`src/rtl/processor_controller.sv`:
```
// processor_controller: multi-cycle control unit for the small processor datapath.
//
// Sequences IDLE -> FETCH -> DECODE -> EXECUTE for every instruction and parks in
// HALT after a halt opcode. The instruction and the ALU zero flag are latched at
// the DECODE->EXECUTE edge; all outputs are a Moore decode of the state and that
// latched copy, so none of them follows an input combinationally.
//
// Ports:
//   clk          in   rising-edge clock
//   rst          in   asynchronous, active-high reset
//   instruction  in   IR contents, sampled at the DECODE->EXECUTE edge
//   zero_flag    in   ALU zero flag, sampled at the DECODE->EXECUTE edge (jz)
//   increment    out  PC increment strobe (FETCH)
//   ir_en        out  IR load enable (FETCH)
//   alu_in       out  ALU operation (EXECUTE of add/sub/mul)
//   a_mux/b_mux  out  source register selects
//   c_mux        out  destination select; non-zero acts as the write strobe
//   imm_en       out  write imm_value into register c_mux (ldi)
//   imm_value    out  immediate data
//   pc_load      out  load PC with pc_target (jmp, taken jz)
//   pc_target    out  jump target
//   halted       out  controller stopped
//   retired      out  completed-instruction count, wraps at 2^CNT_W
module processor_controller #(
    parameter int unsigned INSTR_W = 16,
    parameter int unsigned OP_W    = 3,
    parameter int unsigned SEL_W   = 2,
    parameter int unsigned ADDR_W  = 8,
    parameter int unsigned CNT_W   = 16
) (
    input  logic               clk,
    input  logic               rst,
    input  logic [INSTR_W-1:0] instruction,
    input  logic               zero_flag,
    output logic               increment,
    output logic               ir_en,
    output logic [OP_W-1:0]    alu_in,
    output logic [SEL_W-1:0]   a_mux,
    output logic [SEL_W-1:0]   b_mux,
    output logic [SEL_W-1:0]   c_mux,
    output logic               imm_en,
    output logic [ADDR_W-1:0]  imm_value,
    output logic               pc_load,
    output logic [ADDR_W-1:0]  pc_target,
    output logic               halted,
    output logic [CNT_W-1:0]   retired
);

    typedef enum logic [2:0] {
        StIdle,
        StFetch,
        StDecode,
        StExecute,
        StHalt
    } state_e;

    typedef enum logic [2:0] {
        OpAdd  = 3'b000,
        OpSub  = 3'b001,
        OpMul  = 3'b010,
        OpLdi  = 3'b011,
        OpJmp  = 3'b100,
        OpJz   = 3'b101,
        OpNop  = 3'b110,
        OpHalt = 3'b111
    } op_e;

    state_e             state_q, state_d;
    logic [INSTR_W-1:0] ir_q, ir_d;
    logic               taken_q, taken_d;
    logic [CNT_W-1:0]   retired_q, retired_d;

    // Field extraction from the latched instruction.
    logic [OP_W-1:0]   op_field;
    logic [SEL_W-1:0]  a_field;
    logic [SEL_W-1:0]  b_field;
    logic [SEL_W-1:0]  c_field;
    logic [ADDR_W-1:0] imm_field;
    logic              op_valid;
    op_e               op;

    assign op_field  = ir_q[INSTR_W-1 -: OP_W];
    assign a_field   = ir_q[INSTR_W-OP_W-1 -: SEL_W];
    assign b_field   = ir_q[INSTR_W-OP_W-SEL_W-1 -: SEL_W];
    assign c_field   = ir_q[INSTR_W-OP_W-2*SEL_W-1 -: SEL_W];
    assign imm_field = ir_q[ADDR_W-1:0];

    // Wide opcodes with any upper bit set fall back to nop.
    assign op_valid = ((op_field >> 3) == '0);
    assign op       = op_valid ? op_e'(op_field[2:0]) : OpNop;

    // State register.
    always_ff @(posedge clk or posedge rst) begin
        if (rst) begin
            state_q   <= StIdle;
            ir_q      <= '0;
            taken_q   <= 1'b0;
            retired_q <= '0;
        end else begin
            state_q   <= state_d;
            ir_q      <= ir_d;
            taken_q   <= taken_d;
            retired_q <= retired_d;
        end
    end

    // Next-state logic.
    always_comb begin
        state_d   = state_q;
        ir_d      = ir_q;
        taken_d   = taken_q;
        retired_d = retired_q;
        unique case (state_q)
            StIdle:   state_d = StFetch;
            StFetch:  state_d = StDecode;
            StDecode: begin
                ir_d    = instruction;
                taken_d = zero_flag;
                state_d = StExecute;
            end
            StExecute: begin
                retired_d = retired_q + CNT_W'(1);
                state_d   = (op == OpHalt) ? StHalt : StFetch;
            end
            StHalt:   state_d = StHalt;
            default:  state_d = StIdle;
        endcase
    end

    // Output decode.
    always_comb begin
        increment = 1'b0;
        ir_en     = 1'b0;
        alu_in    = '0;
        a_mux     = '0;
        b_mux     = '0;
        c_mux     = '0;
        imm_en    = 1'b0;
        imm_value = '0;
        pc_load   = 1'b0;
        pc_target = '0;
        halted    = 1'b0;
        unique case (state_q)
            StFetch: begin
                increment = 1'b1;
                ir_en     = 1'b1;
            end
            StExecute: begin
                unique case (op)
                    OpAdd, OpSub, OpMul: begin
                        alu_in = op_field;
                        a_mux  = a_field;
                        b_mux  = b_field;
                        c_mux  = c_field;
                    end
                    OpLdi: begin
                        imm_en    = 1'b1;
                        c_mux     = c_field;
                        imm_value = imm_field;
                    end
                    OpJmp: begin
                        pc_load   = 1'b1;
                        pc_target = imm_field;
                    end
                    OpJz: begin
                        // Condition was frozen at the DECODE->EXECUTE edge.
                        pc_load   = taken_q;
                        pc_target = imm_field;
                    end
                    default: ;
                endcase
            end
            StHalt:  halted = 1'b1;
            default: ;
        endcase
    end

    assign retired = retired_q;

endmodule

```
`config.mk`:
```
export PLATFORM = ihp-sg13g2
export DESIGN_NAME = processor_controller
export DESIGN_NICKNAME = d
export VERILOG_FILES = /design/src/rtl/processor_controller.sv
export SDC_FILE = /design/constraint.sdc
export NUM_CORES = 1
export LEC_CHECK = 0
export BUFFER_PORTS_ARGS = -buffer_cell sg13g2_buf_2
export CELL_PAD_IN_SITES_DETAIL_PLACEMENT = 1
export CELL_PAD_IN_SITES_GLOBAL_PLACEMENT = 1
export CORE_MARGIN = 35
export CORE_UTILIZATION = 43
export CTS_CLUSTER_DIAMETER = 50
export DETAILED_ROUTE_END_ITERATION = 12
export GPL_ROUTABILITY_DRIVEN = 0
export PLACE_DENSITY = 0.9
export RECOVER_POWER = 50
export SKIP_LAST_GASP = 1
export SYNTH_ARGS = -nofsm -noshare
export SYNTH_HDL_FRONTEND = slang
export SYNTH_SLANG_ARGS = --single-unit
```
`constraint.sdc`:
```
create_clock -name clk -period 2.7 [get_ports clk]
set_clock_uncertainty 0.15 [all_clocks]
set_input_delay 0.54 -clock clk [delete_from_list [all_inputs] [get_ports clk]]
set_output_delay 0.54 -clock clk [all_outputs]
set_load 0.1 [all_outputs]
```
==> results of run 1 <==
[cell type report]
type	count	area [um2]	area share
tie	1	7.26	0.00197
timing repair buffer	72	617	0.168
multi-input combinational	97	1100	0.300
clock inverter	4	21.8	0.00591
inverter	7	38.1	0.0103
sequential	36	1760	0.479
clock buffer	9	131	0.0355
[kinds of logic (layout without fill, tap and decap cells)]
kind of cell           count (synthesis)  after routing  share of synthesized area
AND/OR/NAND/NOR                       62             62                      0.193
buffers and inverters                 12             92                     0.0275
other                                  1              1                    0.00245
XOR/XNOR                              16             16                     0.0783
multiplexers                          15             15                     0.0917
AO/OA/AOI/OAI                          4              4                     0.0122
flip-flops                            36             36                      0.594
[cell usage in the layout, fill, tap and decap left out]
cell and count:
buf_2 52, dfrbpq_1 36, and2_1 24, buf_1 20, mux2_1 15, xnor2_1 13, inv_1 11, buf_4 9
nand2_1 8, nor2_1 7, nand3_1 6, nor3_1 5, and3_1 3, o21ai_1 3, xor2_1 3, nand4_1 2
or2_1 2, nand3b_1 1, nor4_1 1, and4_1 1, nand2b_1 1, or2_2 1, a21oi_1 1, tielo 1
[report_power, final]
| part | switching (mW) | internal [mW] | total, mW |
|---|---|---|---|
| sequential | 0.0861 | 0.983 | 1.07 |
| clock | 0.118 | 0.126 | 0.244 |
| combinational | 0.617 | 0.237 | 0.854 |
[worst paths after layout]
path,slack (ns),from,end
min in group asynchronous,0.50,rst,retired[12]
setup / recovery,0.45,state_q[0],pc_target[0]
hold / removal,0.13,retired[15],retired[15]
hold reg to reg,0.13,retired[15],retired[15]
setup reg to reg,0.91,state_q[0],retired[11]
max in group asynchronous,1.43,rst,ir_q[11]
[metrics by stage]
step,hold WS [ns],cells,setup WS [ns]
after floorplan,0.0986,146,0.266
after global placement,0.113,213,0.687
after detailed placement,0.123,213,0.646
after CTS,0.134,226,0.399
after global routing,0.147,226,0.320
final,0.126,226,0.450
[layer usage]
metal,vias to the layer above,GRT usage
Metal3,10,0.0567
Metal1,665,-
Metal5,-,0
Metal2,545,0.108
Metal4,0,0
[flip-flops by register name, indices dropped and copies added (netlist names)]
name     flops
state_q      3
retired     16
ir_q        16
taken_q      1
==> results.yml, run 1 <==
outcome:
  run_status: "complete, no violations"
floorplan:
  die_height_um: 153
  n_tap_cell: 0
  die_w_um: 153
  floorplan.initialDensity: 0.453
  core_area_um2: 6550
  floorplan.io_pins: 65
  num_rows: 21
  die_area_um2: 23400
timing:
  max_fanout_violation_count: 0
  final-hold-violation-count: 0
  final.min_clock_period_ns: 2.25
  worst_pin_slew_ns: 0.679
  finalSetupTns_ns: 0
  grt_setup_unrepaired: "no"
  post-route-period-util: 0.834
  finalSetupViolations: 0
  fmax_mhz: 444
  slew-limit-headroom: 0.729
  slew_violations: 0
cells_and_area:
  post-route-util: 0.562
  syn_to_final_growth_pct: 24.1
  stdcell_area_um2: 3680
  share_of_post_route_cells_with_drive_strength_above_1: 0.274
  n_antenna_cell: 0
  fillerInstances: 443
  final_net_count: 243
critical_path:
  worstPathArrival_ns: 1.56
  endpoint_kind: "output pin"
  crit_path_cell_trace: "nand3b_1 -> or2_2 -> nor2_1 -> and2_1 -> buf_2"
  cp.buffers_inverters: 1
  critical-path-slowest-cell: "nand3b_1"
  slowest_delay_ns: 0.27
  r2r_cells: 5
  cpLargestDelayFamily: "simple AND/OR/NAND/NOR gates"
  worstSetupPathDepth: 5
  biggest_fanout_along_the_worst_timing_path: 8
  critical_path.startpoint_type: "flip-flop"
  setup.worst_path.class: "reg -> out"
  worstPathRequired_ns: 2.01
route:
  routed.top_layer: "Metal4"
  drt-vias-per-instance: 5.40
  metal4RoutedLength_um: 24
  routedLengthmetal2_um: 4230
  route.detailed.wl_per_inst_um: 30.6
  wl_um: 6920
  drt_pass1_iterations: 4
  vias: 1220
  route.detailed.drc: 0
  routed-wl-metal3_um: 2660
  drt_iter0_drc: 41
  antenna_violating_nets_post_route: 0
yosys:
  synthFlopType: "dfrbpq_1"
  ys_seq_elements: 36
  synth_cells: 146
  yosysWarningCount: 1
  yosys.area.top_type: "dfrbpq_1"
  syn_avg_cell_area_um2: 20.3
  synth.lib_cells_used.distinct: 23
  synth_top_area_frac: 0.594
  yosys-top-cells-area: "dfrbpq_1 59%, mux2_1 9.2%, and2_1 7.3%, xnor2_1 6.4%, nand2_1 2.0%"
  part_of_the_yosys_area_used_for_sequential_elements: 0.594
  synth_most_common_cell: "dfrbpq_1"
  synth_top_cells_by_count: "36 x dfrbpq_1, 24 x and2_1, 15 x mux2_1"
  cell_area_after_synthesis_um2: 2970
  synth.net_count: 165
global_routing:
  grt.total_usage: 0.0399
  grt_start_max_net_pins: 9
  grt_antenna_before_repair: 0
  grt.overflow.total: 0
  vias_in_the_first_global_route: 1326
  global_route_wire_length_before_repair_um: 10100
clocking:
  cts_tree: "built"
  cts_made_buffers: 9
  clock_tree.htree_level_count: 3
  postCtsHoldBufs: 0
  cts.sinks: 36
  post_cts_resize_count: 0
  clock_latency_ns: 0.22
  cts_max_path_buffers: 2
  cts.reportedPaths.clkPinSlew_ns: 0.04
  clock-root-buffer: "buf_4"
  cts.repair_timing.setup_buffer_count: 0
min_path:
  min-delay-path-class: "reg -> reg"
  hold_path_depth: 1
placed_design:
  portBuffers: 63
  dp.final_hpwl_um: 5830
  placed_cell_area_um2: 3560
power_and_ir_drop:
  powerDensity_nw_per_um2: 589
  totalPowerFinal_mw: 2.17
  p_leak_nw: 177
  irDropWorstVdd_mv: 4.29
flow_run:
  maxcap_violations: 0
Note: power is estimated with default switching activity, not from simulation.
==> run 2: changes to the inputs <==
--- a/config.mk
+++ b/config.mk
@@ -9,11 +9,11 @@
 export CELL_PAD_IN_SITES_DETAIL_PLACEMENT = 1
 export CELL_PAD_IN_SITES_GLOBAL_PLACEMENT = 1
 export CORE_MARGIN = 35
-export CORE_UTILIZATION = 43
+export CORE_UTILIZATION = 36
 export CTS_CLUSTER_DIAMETER = 50
 export DETAILED_ROUTE_END_ITERATION = 12
 export GPL_ROUTABILITY_DRIVEN = 0
-export PLACE_DENSITY = 0.9
+export PLACE_DENSITY = 0.8
 export RECOVER_POWER = 50
 export SKIP_LAST_GASP = 1
 export SYNTH_ARGS = -nofsm -noshare
==> constraint.sdc (replaced) <==
create_clock -name clk -period 1.8 [get_ports clk]
set_clock_uncertainty 0.15 [all_clocks]
set_input_delay 0.36 -clock clk [delete_from_list [all_inputs] [get_ports clk]]
set_output_delay 0.36 -clock clk [all_outputs]
set_load 0.1 [all_outputs]
==> run 2 against run 1 <==
- highest routed layer unchanged
- register-to-register slack worse by 0.73 ns
- total power up 64%
- sequential share of layout area down 8.7 points
- die area up 10%
- clock-buffer cell count unchanged
- clock power up 54%
- sequential power up 52%
- largest cell class unchanged
- largest power group unchanged
- combinational power up 81%
- via count up 4.5%
- critical path depth up 1
==> results.yml, run 2 (synthesized netlist as in run 1, its figures left out) <==
clocking:
  postCtsHoldBufs: 0
  cts_made_buffers: 9
  clock-root-buffer: "buf_4"
  cts_tree: "built"
  cts.sinks: 36
  clock_latency_ns: 0.23
  cts_max_path_buffers: 2
  clock_tree.htree_level_count: 3
  cts.reportedPaths.clkPinSlew_ns: 0.04
cells_and_area:
  final_net_count: 255
  fillerInstances: 494
  share_of_post_route_cells_with_drive_strength_above_1: 0.433
  total_area_of_multi_input_combinational_cells_um2: 1170
  n_antenna_cell: 0
  syn_to_final_growth_pct: 52.0
  layout_commonest_cell: "buf_2"
  layoutNonFillerInstCount: 238
  seqCellArea_um2: 1770
  final_cell_mix: "44 x buf_2, 33 x dfrbpq_1, 17 x buf_1, 16 x and2_2, 16 x buf_16"
critical_path:
  worstPathRequired_ns: 1.29
  cpLargestDelayFamily: "simple AND/OR/NAND/NOR gates"
  slowest_delay_ns: 0.20
  worstPathArrival_ns: 1.24
  timing.reg2reg.setup_slack_ns: 0.18
  critical-path-slowest-cell: "dfrbpq_2"
  cp.buffers_inverters: 2
  biggest_fanout_along_the_worst_timing_path: 4
  endpoint_kind: "output pin"
  crit_path_cell_trace: "nand3b_1 -> nand2b_2 -> nor2_2 -> buf_2 -> and2_2 -> buf_16"
  critical_path.startpoint_type: "flip-flop"
  setup.worst_path.class: "reg -> out"
timing:
  max_fanout_violation_count: 0
  finalSetupTns_ns: 0
  final-hold-violation-count: 0
  finalSetupViolations: 0
  slew_violations: 0
  fmax_mhz: 572
  post-route-period-util: 0.972
  final.min_clock_period_ns: 1.75
  grt_setup_unrepaired: "yes"
  worst_pin_slew_ns: 0.424
  slew-limit-headroom: 0.831
power_and_ir_drop:
  powerDensity_nw_per_um2: 789
  power.share.sequential: 0.458
  intPower_mw: 2.23
  swShare: 0.372
  totalPowerFinal_mw: 3.56
  power_frac_comb: 0.437
  clockPowerShare: 0.105
  p_leak_nw: 236
  power.switching_mw: 1.32
  irDropWorstVdd_mv: 5.12
floorplan:
  die_w_um: 161
  die_height_um: 161
  die_area_um2: 25800
  num_rows: 23
  floorplan.initialDensity: 0.376
  floorplan.io_pins: 65
  n_tap_cell: 0
  core_area_um2: 7890
placed_design:
  portBuffers: 63
  dp.final_hpwl_um: 6420
  numPlacedInstances: 216
route:
  drt_iter0_drc: 93
  drt_pass1_iterations: 4
  vias: 1275
  metal4RoutedLength_um: 8
  antenna_violating_nets_post_route: 0
  route.detailed.wl_per_inst_um: 32.9
  routedLengthmetal2_um: 5060
  drt-vias-per-instance: 5.36
  route.detailed.drc: 0
  routed-wl-metal3_um: 2760
  wl_um: 7830
global_routing:
  vias_in_the_first_global_route: 1334
  grt_antenna_before_repair: 0
  grt_start_max_net_pins: 9
  global_route_wire_length_before_repair_um: 11000
  grt.overflow.total: 0
  grt.total_usage: 0.0402
flow_run:
  maxcap_violations: 0
outcome:
  run_status: "complete, no violations"
min_path:
  min-delay-path-class: "reg -> reg"
run 2: changes by cell type in the layout (fill, tap and decap cells not counted), sizes merged:
cell	before	now
buf	81	93
run 2: path summary, 6_finish.rpt:
| kind | endpoint | depth (start not counted) | start |
|---|---|---|---|
| setup / recovery | imm_value[2] | 6 | state_q[2] |
| hold / removal | retired[15] | 1 | retired[15] |
| setup reg to reg | retired[10] | 8 | state_q[2] |
| hold reg to reg | retired[15] | 1 | retired[15] |
| max in group asynchronous | state_q[0] | 4 | rst |
| min in group asynchronous | retired[5] | 2 | rst |
run 2: area by class of cell:
class | instances | share of cell area
Clock buffer | 9 | 0.0290
Clock inverter | 4 | 0.00483
Inverter | 7 | 0.00845
Multi-Input combinational cell | 97 | 0.260
Sequential cell | 36 | 0.392
Tie cell | 1 | 0.00161
Timing Repair Buffer | 84 | 0.303
run 2: repair_timing:
item | 4_1_cts | 5_1_grt
pin swaps | 2 | 3
setup endpoints to repair | 15 | 21
setup buffers | 4 | 5
gates resized for setup | 1 | 23
run 2: power groups by stage:
stage	logic (mW)	registers [mW]	clock network [mW]
after CTS	1.52	1.62	0.389
final	1.55	1.63	0.375
after global routing	1.63	1.65	0.419
after floorplan	0.864	1.80	0
after global placement	1.47	1.62	0
after detailed placement	1.49	1.64	0
run 2: metrics by stage:
step | cell area [um2] | setup slack (ns) | hold slack (ns) | utilization
floorplan | 3000 | -0.0851 | 0.0986 | -
global placement | 4210 | 0.200 | 0.110 | 0.534
detailed placement | 4210 | 0.0821 | 0.116 | 0.534
CTS | 4410 | -0.00225 | 0.137 | 0.559
global route | 4510 | -0.0538 | 0.135 | 0.572
finish | 4510 | 0.0502 | 0.131 | 0.572
run 2: metal layers:
metal	vias to the layer above	part of all wire	track usage
Metal3	4	0.35	0.0524
Metal5	-	0	0
Metal2	580	0.65	0.115
Metal4	0	0.0010	0
Metal1	691	-	-
==> run 3: changes to the inputs <==
--- a/config.mk
+++ b/config.mk
@@ -6,10 +6,8 @@
 export NUM_CORES = 1
 export LEC_CHECK = 0
 export BUFFER_PORTS_ARGS = -buffer_cell sg13g2_buf_2
-export CELL_PAD_IN_SITES_DETAIL_PLACEMENT = 1
-export CELL_PAD_IN_SITES_GLOBAL_PLACEMENT = 1
 export CORE_MARGIN = 35
-export CORE_UTILIZATION = 36
+export CORE_UTILIZATION = 45
 export CTS_CLUSTER_DIAMETER = 50
 export DETAILED_ROUTE_END_ITERATION = 12
 export GPL_ROUTABILITY_DRIVEN = 0
==> run 3 against run 2 <==
- clock-buffer cell count is the same
- sequential share of layout area grew 0.41 points
- fmax shrank 1.2%
- worst hold slack lost 0.0051 ns
- critical path type unchanged
- setup slack lost 0.022 ns
==> results.yml, run 3 (synthesized netlist as in run 1, its figures left out) <==
outcome:
  run_status: "complete, no violations"
min_path:
  hold_end: "state_q[0]"
  timing.hold.worst.start: "state_q[2]"
  hold_path_depth: 1
  min-delay-path-class: "reg -> reg"
route:
  wl_um: 7500
  route.detailed.drc: 0
  drt_pass1_iterations: 4
  drt-vias-per-instance: 5.37
  drt_iter0_drc: 47
  route.detailed.wl_per_inst_um: 31.8
  antenna_violating_nets_post_route: 0
  vias: 1267
cells_and_area:
  final_cell_mix: "44 x buf_2, 33 x dfrbpq_1, 17 x buf_1, 15 x mux2_1, 15 x buf_16"
  n_antenna_cell: 0
  stdcell_area_um2: 4460
  layout_commonest_cell: "buf_2"
  post-route-util: 0.728
  syn_to_final_growth_pct: 50.4
  share_of_post_route_cells_with_drive_strength_above_1: 0.415
  final_net_count: 253
clocking:
  clock_latency_ns: 0.22
  cts.sinks: 36
  cts_made_buffers: 9
  clock-root-buffer: "buf_4"
  cts.reportedPaths.clkPinSlew_ns: 0.04
  clock_tree.htree_level_count: 3
  cts_max_path_buffers: 2
  postCtsHoldBufs: 0
  cts_tree: "built"
timing:
  slew_violations: 0
  finalSetupViolations: 0
  minimum_hold_slack_ns: 0.126
  final.min_clock_period_ns: 1.77
  fmax_mhz: 564
  slew-limit-headroom: 0.832
  worst_pin_slew_ns: 0.422
  max_fanout_violation_count: 0
  final-hold-violation-count: 0
  post-route-period-util: 0.984
floorplan:
  n_tap_cell: 0
  die_area_um2: 22900
  die_w_um: 151
  num_rows: 20
  die_height_um: 151
  floorplan.initialDensity: 0.484
  core_area_um2: 6130
  floorplan.io_pins: 65
global_routing:
  grt.total_usage: 0.0447
  grt_start_max_net_pins: 9
  global_route_wire_length_before_repair_um: 10600
  grt.overflow.total: 0
  grt_antenna_before_repair: 0
  vias_in_the_first_global_route: 1350
critical_path:
  capture_point_of_the_worst_reg_to_reg_path: "retired[8]"
  worstPathRequired_ns: 1.29
  cp.buffers_inverters: 4
  slowest_delay_ns: 0.20
  worst_r2r_startpoint: "state_q[2]"
  r2r_cells: 8
  timing.reg2reg.setup_slack_ns: 0.16
  setup.worst_path.class: "reg -> out"
  endpoint_kind: "output pin"
  critical_path.startpoint_type: "flip-flop"
  most_frequent_cp_cell: "buf_1"
  crit_path_cell_trace: "nand3b_1 -> buf_2 -> nand2b_2 -> nor2_2 -> buf_1 -> buf_1 -> and2_2 -> buf_16"
  biggest_fanout_along_the_worst_timing_path: 4
  worstPathArrival_ns: 1.26
  critical-path-slowest-cell: "dfrbpq_2"
  cpLargestDelayFamily: "simple AND/OR/NAND/NOR gates"
flow_run:
  maxcap_violations: 0
power_and_ir_drop:
  totalPowerFinal_mw: 3.54
  irDropWorstVdd_mv: 5.22
  p_leak_nw: 152
  powerDensity_nw_per_um2: 793
placed_design:
  dp.final_hpwl_um: 6240
  placed_cell_area_um2: 4210
  portBuffers: 63
## run 3: cell count changes in the layout (fill, tap and decap cells not counted)
cell,delta
and2_1,+3
buf_8,+2
buf_4,-3
and2_2,-3
buf_16,-1
## run 3: final cells by class
| cell class | instances | area, um2 |
|---|---|---|
| sequential | 36 | 1770 |
| fill | 266 | 1670 |
| timing repair buffer | 82 | 1330 |
| multi-input combinational | 97 | 1170 |
| clock buffer | 9 | 131 |
| inverter | 7 | 38.1 |
| clock inverter | 4 | 21.8 |
| tie | 1 | 7.26 |
## run 3: per-layer routing
layer | wire length (um) | track usage
Metal5 | 0 | 0
Metal4 | 53 | 0
Metal3 | 2750 | 0.0615
Metal2 | 4700 | 0.124
## run 3: per-stage QoR
step	setup TNS (ns)	instances	setup WS, ns
global route	-0.174	236	-0.0396
global placement	0	218	0.212
detailed placement	0	218	0.110
CTS	-0.0698	233	-0.0359
finish	0	236	0.0283
floorplan	-0.0851	146	-0.0851
## run 3: what timing repair did
item,CTS,global route
endpoints found under the hold margin,0,0
pin swaps,1,2
cloned,0,0
setup endpoints to repair,13,22
setup buffers,2,3
resized for setup,2,15
## run 3: worst max path at each step
| stage | start | to | slack, ns | cells past startpoint |
|---|---|---|---|---|
| 2_1_floorplan | state_q[0] | imm_value[0] | -0.09 | 5 |
| 3_3_place_gp | state_q[0] | pc_target[5] | 0.21 | 5 |
| 3_5_place_dp | state_q[0] | pc_target[5] | 0.11 | 5 |
| 5_1_grt | state_q[0] | imm_value[4] | -0.04 | 8 |
| 4_1_cts | state_q[0] | b_mux[1] | -0.04 | 5 |
| 6_report | state_q[2] | imm_value[4] | 0.03 | 8 |
## run 3: power breakdown
part / internal [mW] / switching [mW]
logic: 0.554 / 0.991
clock network: 0.190 / 0.177
registers: 1.48 / 0.144
